File: config.mk
export PLATFORM = ihp-sg13g2
export DESIGN_NAME = ps2_key_receiver
export DESIGN_NICKNAME = d
export VERILOG_FILES = /design/src/rtl/ps2_key_receiver.sv
export SDC_FILE = /design/constraint.sdc
export NUM_CORES = 1
export LEC_CHECK = 0
export BUFFER_PORTS_ARGS = -buffer_cell sg13g2_buf_2
export CORE_UTILIZATION = 55
export DETAILED_ROUTE_END_ITERATION = 10
export PLACE_DENSITY = 0.77
export SYNTH_ARGS = -nofsm -noshare
export SYNTH_HDL_FRONTEND = slang
export SYNTH_SLANG_ARGS = --single-unit
File: constraint.sdc
create_clock -name clk -period 1.6 [get_ports clk]
set_input_delay 0.32 -clock clk [delete_from_list [all_inputs] [get_ports clk]]
set_output_delay 0.32 -clock clk [all_outputs]
set_load 0.005 [all_outputs]
File: src/rtl/ps2_key_receiver.sv
// +----------------------------------------------------------------------------+
// | ps2_key_receiver: PS/2 keyboard frame receiver with F0/E0 prefix decoding   |
// | Rev 1.0                                                                     |
// +----------------------------------------------------------------------------+
`default_nettype none
`timescale 1ns/1ps

module ps2_key_receiver #(
  parameter int          FILTER_LEN    = 3,
  parameter logic [15:0] TIMEOUT       = 16'd10000,
  parameter bit          CHECK_PARITY  = 1'b0,
  parameter bit          DECODE_PREFIX = 1'b1
) (
  input  logic       clk,
  input  logic       reset,
  input  logic       key_clk,
  input  logic       key_data,
  output logic [7:0] data,
  output logic       changed,
  output logic       released,
  output logic       extended,
  output logic       parity_err,
  output logic       frame_err
);

  localparam int FCW = $clog2(FILTER_LEN + 1);

  typedef enum logic [1:0] {
    S_IDLE   = 2'd0,
    S_RECV   = 2'd1,
    S_PARITY = 2'd2,
    S_STOP   = 2'd3
  } state_t;

  logic           kclk_meta_q, kclk_meta_d, kclk_sync_q, kclk_sync_d;
  logic           kdat_meta_q, kdat_meta_d, kdat_sync_q, kdat_sync_d;
  logic           filt_q, filt_d, filt_prev_q, filt_prev_d;
  logic [FCW-1:0] filt_cnt_q, filt_cnt_d;
  state_t         state_q, state_d;
  logic [7:0]     shreg_q, shreg_d;
  logic [2:0]     bit_cnt_q, bit_cnt_d;
  logic           par_q, par_d;
  logic           brk_q, brk_d, ext_q, ext_d;
  logic [15:0]    tmo_q, tmo_d;
  logic [7:0]     data_q, data_d;
  logic           changed_q, changed_d, released_q, released_d, extended_q, extended_d;
  logic           parity_err_q, parity_err_d, frame_err_q, frame_err_d;
  logic           fall;
  logic           bit_in;
  logic [15:0]    tmo_inc;

  // Clock line changes filtered level only after FILTER_LEN consecutive differing samples
  always_comb begin
    kclk_meta_d = key_clk;
    kclk_sync_d = kclk_meta_q;
    kdat_meta_d = key_data;
    kdat_sync_d = kdat_meta_q;
    filt_d      = filt_q;
    filt_cnt_d  = '0;
    filt_prev_d = filt_q;
    if (kclk_sync_q != filt_q) begin
      if (filt_cnt_q == FCW'(FILTER_LEN - 1)) filt_d = kclk_sync_q;
      else filt_cnt_d = filt_cnt_q + 1'b1;
    end
  end

  assign fall    = filt_prev_q & ~filt_q;
  assign bit_in  = kdat_sync_q;
  assign tmo_inc = tmo_q + 16'd1;

  always_comb begin
    state_d      = state_q;
    shreg_d      = shreg_q;
    bit_cnt_d    = bit_cnt_q;
    par_d        = par_q;
    brk_d        = brk_q;
    ext_d        = ext_q;
    tmo_d        = tmo_q;
    data_d       = data_q;
    released_d   = released_q;
    extended_d   = extended_q;
    changed_d    = 1'b0;
    parity_err_d = 1'b0;
    frame_err_d  = 1'b0;
    if (fall) begin
      tmo_d = '0;
      case (state_q)
        S_IDLE: begin
          if (!bit_in) begin
            state_d   = S_RECV;
            bit_cnt_d = '0;
          end
        end
        S_RECV: begin
          shreg_d   = {bit_in, shreg_q[7:1]};
          bit_cnt_d = bit_cnt_q + 3'd1;
          if (bit_cnt_q == 3'd7) state_d = S_PARITY;
        end
        S_PARITY: begin
          par_d   = bit_in;
          state_d = S_STOP;
        end
        default: begin
          state_d = S_IDLE;
          if (!bit_in) begin
            frame_err_d = 1'b1;
          end else if (CHECK_PARITY && ((^{shreg_q, par_q}) == 1'b0)) begin
            parity_err_d = 1'b1;
          end else if (DECODE_PREFIX && shreg_q == 8'hF0) begin
            brk_d = 1'b1;
          end else if (DECODE_PREFIX && shreg_q == 8'hE0) begin
            ext_d = 1'b1;
          end else begin
            data_d     = shreg_q;
            released_d = brk_q;
            extended_d = ext_q;
            changed_d  = 1'b1;
            brk_d      = 1'b0;
            ext_d      = 1'b0;
          end
        end
      endcase
    end else if (state_q != S_IDLE) begin
      tmo_d = tmo_inc;
      if (tmo_inc == TIMEOUT) begin
        tmo_d       = '0;
        state_d     = S_IDLE;
        frame_err_d = 1'b1;
        brk_d       = 1'b0;
        ext_d       = 1'b0;
      end
    end else begin
      tmo_d = '0;
    end
  end

  always_ff @(posedge clk or posedge reset) begin
    if (reset) begin
      kclk_meta_q  <= 1'b1;
      kclk_sync_q  <= 1'b1;
      kdat_meta_q  <= 1'b1;
      kdat_sync_q  <= 1'b1;
      filt_q       <= 1'b1;
      filt_prev_q  <= 1'b1;
      filt_cnt_q   <= '0;
      state_q      <= S_IDLE;
      shreg_q      <= '0;
      bit_cnt_q    <= '0;
      par_q        <= 1'b0;
      brk_q        <= 1'b0;
      ext_q        <= 1'b0;
      tmo_q        <= '0;
      data_q       <= '0;
      changed_q    <= 1'b0;
      released_q   <= 1'b0;
      extended_q   <= 1'b0;
      parity_err_q <= 1'b0;
      frame_err_q  <= 1'b0;
    end else begin
      kclk_meta_q  <= kclk_meta_d;
      kclk_sync_q  <= kclk_sync_d;
      kdat_meta_q  <= kdat_meta_d;
      kdat_sync_q  <= kdat_sync_d;
      filt_q       <= filt_d;
      filt_prev_q  <= filt_prev_d;
      filt_cnt_q   <= filt_cnt_d;
      state_q      <= state_d;
      shreg_q      <= shreg_d;
      bit_cnt_q    <= bit_cnt_d;
      par_q        <= par_d;
      brk_q        <= brk_d;
      ext_q        <= ext_d;
      tmo_q        <= tmo_d;
      data_q       <= data_d;
      changed_q    <= changed_d;
      released_q   <= released_d;
      extended_q   <= extended_d;
      parity_err_q <= parity_err_d;
      frame_err_q  <= frame_err_d;
    end
  end

  assign data       = data_q;
  assign changed    = changed_q;
  assign released   = released_q;
  assign extended   = extended_q;
  assign parity_err = parity_err_q;
  assign frame_err  = frame_err_q;

endmodule

`default_nettype wire

==> summary.txt <==
HP Class = in -> reg
Port Buf Inserts = 15
most common cell after layout, fill and taps aside = dfrbpq_1
Synth-to-Final Area Change = 8.25%
Synth top area share = 0.604
most frequent cells in the layout = dfrbpq_1, nor2_1, mux2_1
Clock Path Buffers = 2
critical path class = reg -> reg
initial antenna violation count = 0
# hold bufs at CTS = 0
Clock Sinks = 51
Clock Skew = 0.00675 ns
layout cell share with drive strength beyond 1 = 0.126
Hold Path Cell Cnt = 2
Skew-Pair Late Insertion Delay = 0.23 ns
postcts setup bufs = 0
Synth area leader = dfrbpq_1
fmax = 718 MHz
post-cts resize count = 0
diodes inserted = 0
vias per inst = 6.11
first drt pass iteration count = 4
max-cap viol count = 0
routability cong. = 0.457
post-route ant nets = 0
Worst-path clk slew = 0.05 ns
Worst-Margin Slew = 0.348 ns
ys flop type = dfrbpq_1
fin crit share = 0.870
Die Y = 122 µm
worst hold path startpoint = key_clk
Netlist Area Pre-Place = 0.00413 mm²
R2R Setup Slk = 0.21 ns
Wirelength per Cell = 22.5 µm
top post-synthesis cells by area = dfrbpq_1, mux2_1, xnor2_1
routed wire length = 5.37 mm
DRC viols = 0
distinct cell type count after synthesis = 27
status = finished, final reports clean
DR iter-0 viols = 63
core area = 0.00719 mm²
Required @ worst endpoint = 1.70 ns
Fin. Hold Viols = 0
total CTS buffers = 9
Pins Over Slew Limit = 0
grt peak-use layer = Metal2
Post-Syn Instances = 202
CTS tree = built
PD cells = 692 mW/mm²
crit-path max FO = 6
max_slew headroom = 0.861
worst flop-to-flop path endpoint = ext_q
die area = 0.0148 mm²
I/O pin cnt = 17
final net count = 240
largest net degree at the start of global routing = 9
Well Taps = 0
final setup violation count = 0
dpl hpwl = 3.96 mm
Mean Syn Cell Area = 20.5 µm²
Post-Route Setup TNS = 0 ns
type of origin of the critical path = flop
worst path arrival time = 1.49 ns
vias in the first global route = 1580
vias post-DR = 1461
Tmin final = 1.39 ns
GR Util Metal4 = 0
hold endpoint = kclk_meta_q
die width = 122 µm
R2R cell count = 5
Overall Global Routing Usage = 0.0557
Pwr Total = 0.00310 W
Synth Register Bits = 51
syn_nets = 206
Initial Util = 0.575
yosys warns = 1
CP Capture Type = flop
FF-to-FF Start = tmo_q[0]
floorplan row count = 22
Max IR drop VDD = 4.83 mV
max-fanout violation count = 0
GRT Metal3 Usage = 0.0892
H-tree Lvls = 3
Remaining Overflow, GRT = 0
grt Metal2 use = 0.139
Leak = 191 nW
root cell of the clock tree = buf_4
first-pass GRT wire length = 9.06 mm
RSZ-0062 raised after global routing = false
Seq/Total Area, Yosys = 0.604
[flip-flops by register name, indices dropped and copies added, names as in the netlist, 2 cells and up]
signal,flops
data,8
tmo_q,16
filt_cnt_q,2
state_q,2
shreg_q,8
bit_cnt_q,3
[cell type report]
type | count | area (µm²)
Clock buffer | 9 | 131
Multi-Input combinational cell | 132 | 1500
Sequential cell | 51 | 2500
Inverter | 10 | 54.4
Clock inverter | 5 | 27.2
Timing Repair Buffer | 31 | 259
Fill cell | 356 | 2710
Tie cell | 1 | 7.26
[critical path: stages (launching register included)]
cell,delay [ns]
dfrbpq_1,0.24
and4_1,0.25
and3_2,0.20
mux2_1,0.23
nor4_1,0.25
nor4_1,0.10
[power breakdown]
group | internal [W] | total (W) | switching, W
combinational | 0.000219 | 0.000448 | 0.000229
clock | 0.000217 | 0.000480 | 0.000263
sequential | 0.00204 | 0.00217 | 0.000130
total | 0.00247 | 0.00310 | 0.000622
[logic make-up after synthesis]
logic type             Yosys count  share of synthesized area
XOR/XNOR                        16                     0.0562
multiplexers                    20                     0.0878
AO/OA/AOI/OAI                   11                     0.0259
AND/OR/NAND/NOR                 85                      0.192
buffers and inverters           18                     0.0316
flip-flops                      51                      0.604
other                            1                    0.00176
[through the flow]
stage               instances  setup WS [ns]  hold slack (ns)   util  area [µm²]
global route              239          0.130            0.166  0.623        4470
detailed placement        225          0.238            0.186  0.601        4320
CTS                       239          0.224            0.183  0.623        4470
floorplan                 202          0.180            0.184      -        4130
global placement          225          0.296            0.185  0.601        4320
finish                    239          0.208            0.195  0.623        4470
[cells in the mapped netlist, types with 2 or more instances]
master,count
nand4_1,4
nor2b_1,5
inv_1,10
nand3_1,6
o21ai_1,7
and3_2,2
xnor2_1,12
a22oi_1,2
buf_1,6
nand2_1,13
nor4_2,2
nand2b_1,2
nor3_1,15
xor2_1,4
nor2_1,22
nor4_1,7
and4_1,3
dfrbpq_1,51
mux2_1,20
nand3b_1,2
[routing by layer]
| metal | routed length (µm) | vias to the layer above |
|---|---|---|
| Metal1 | - | 804 |
| Metal2 | 2840 | 634 |
| Metal3 | 2400 | 23 |
| Metal4 | 125 | 0 |
| Metal5 | 0 | - |
[worst max-delay path by stage]
| stage | from | to | slack [ns] | cells after the start |
|---|---|---|---|---|
| final | tmo_q[0] | ext_q | 0.21 | 5 |
| after floorplan | reset | bit_cnt_q[0] | 0.18 | 1 |
| after global routing | tmo_q[0] | ext_q | 0.13 | 5 |
| after global placement | tmo_q[0] | ext_q | 0.30 | 5 |
| after CTS | tmo_q[0] | ext_q | 0.22 | 5 |
| after detailed placement | tmo_q[0] | ext_q | 0.24 | 5 |
Power figures use the tool's default switching activity.
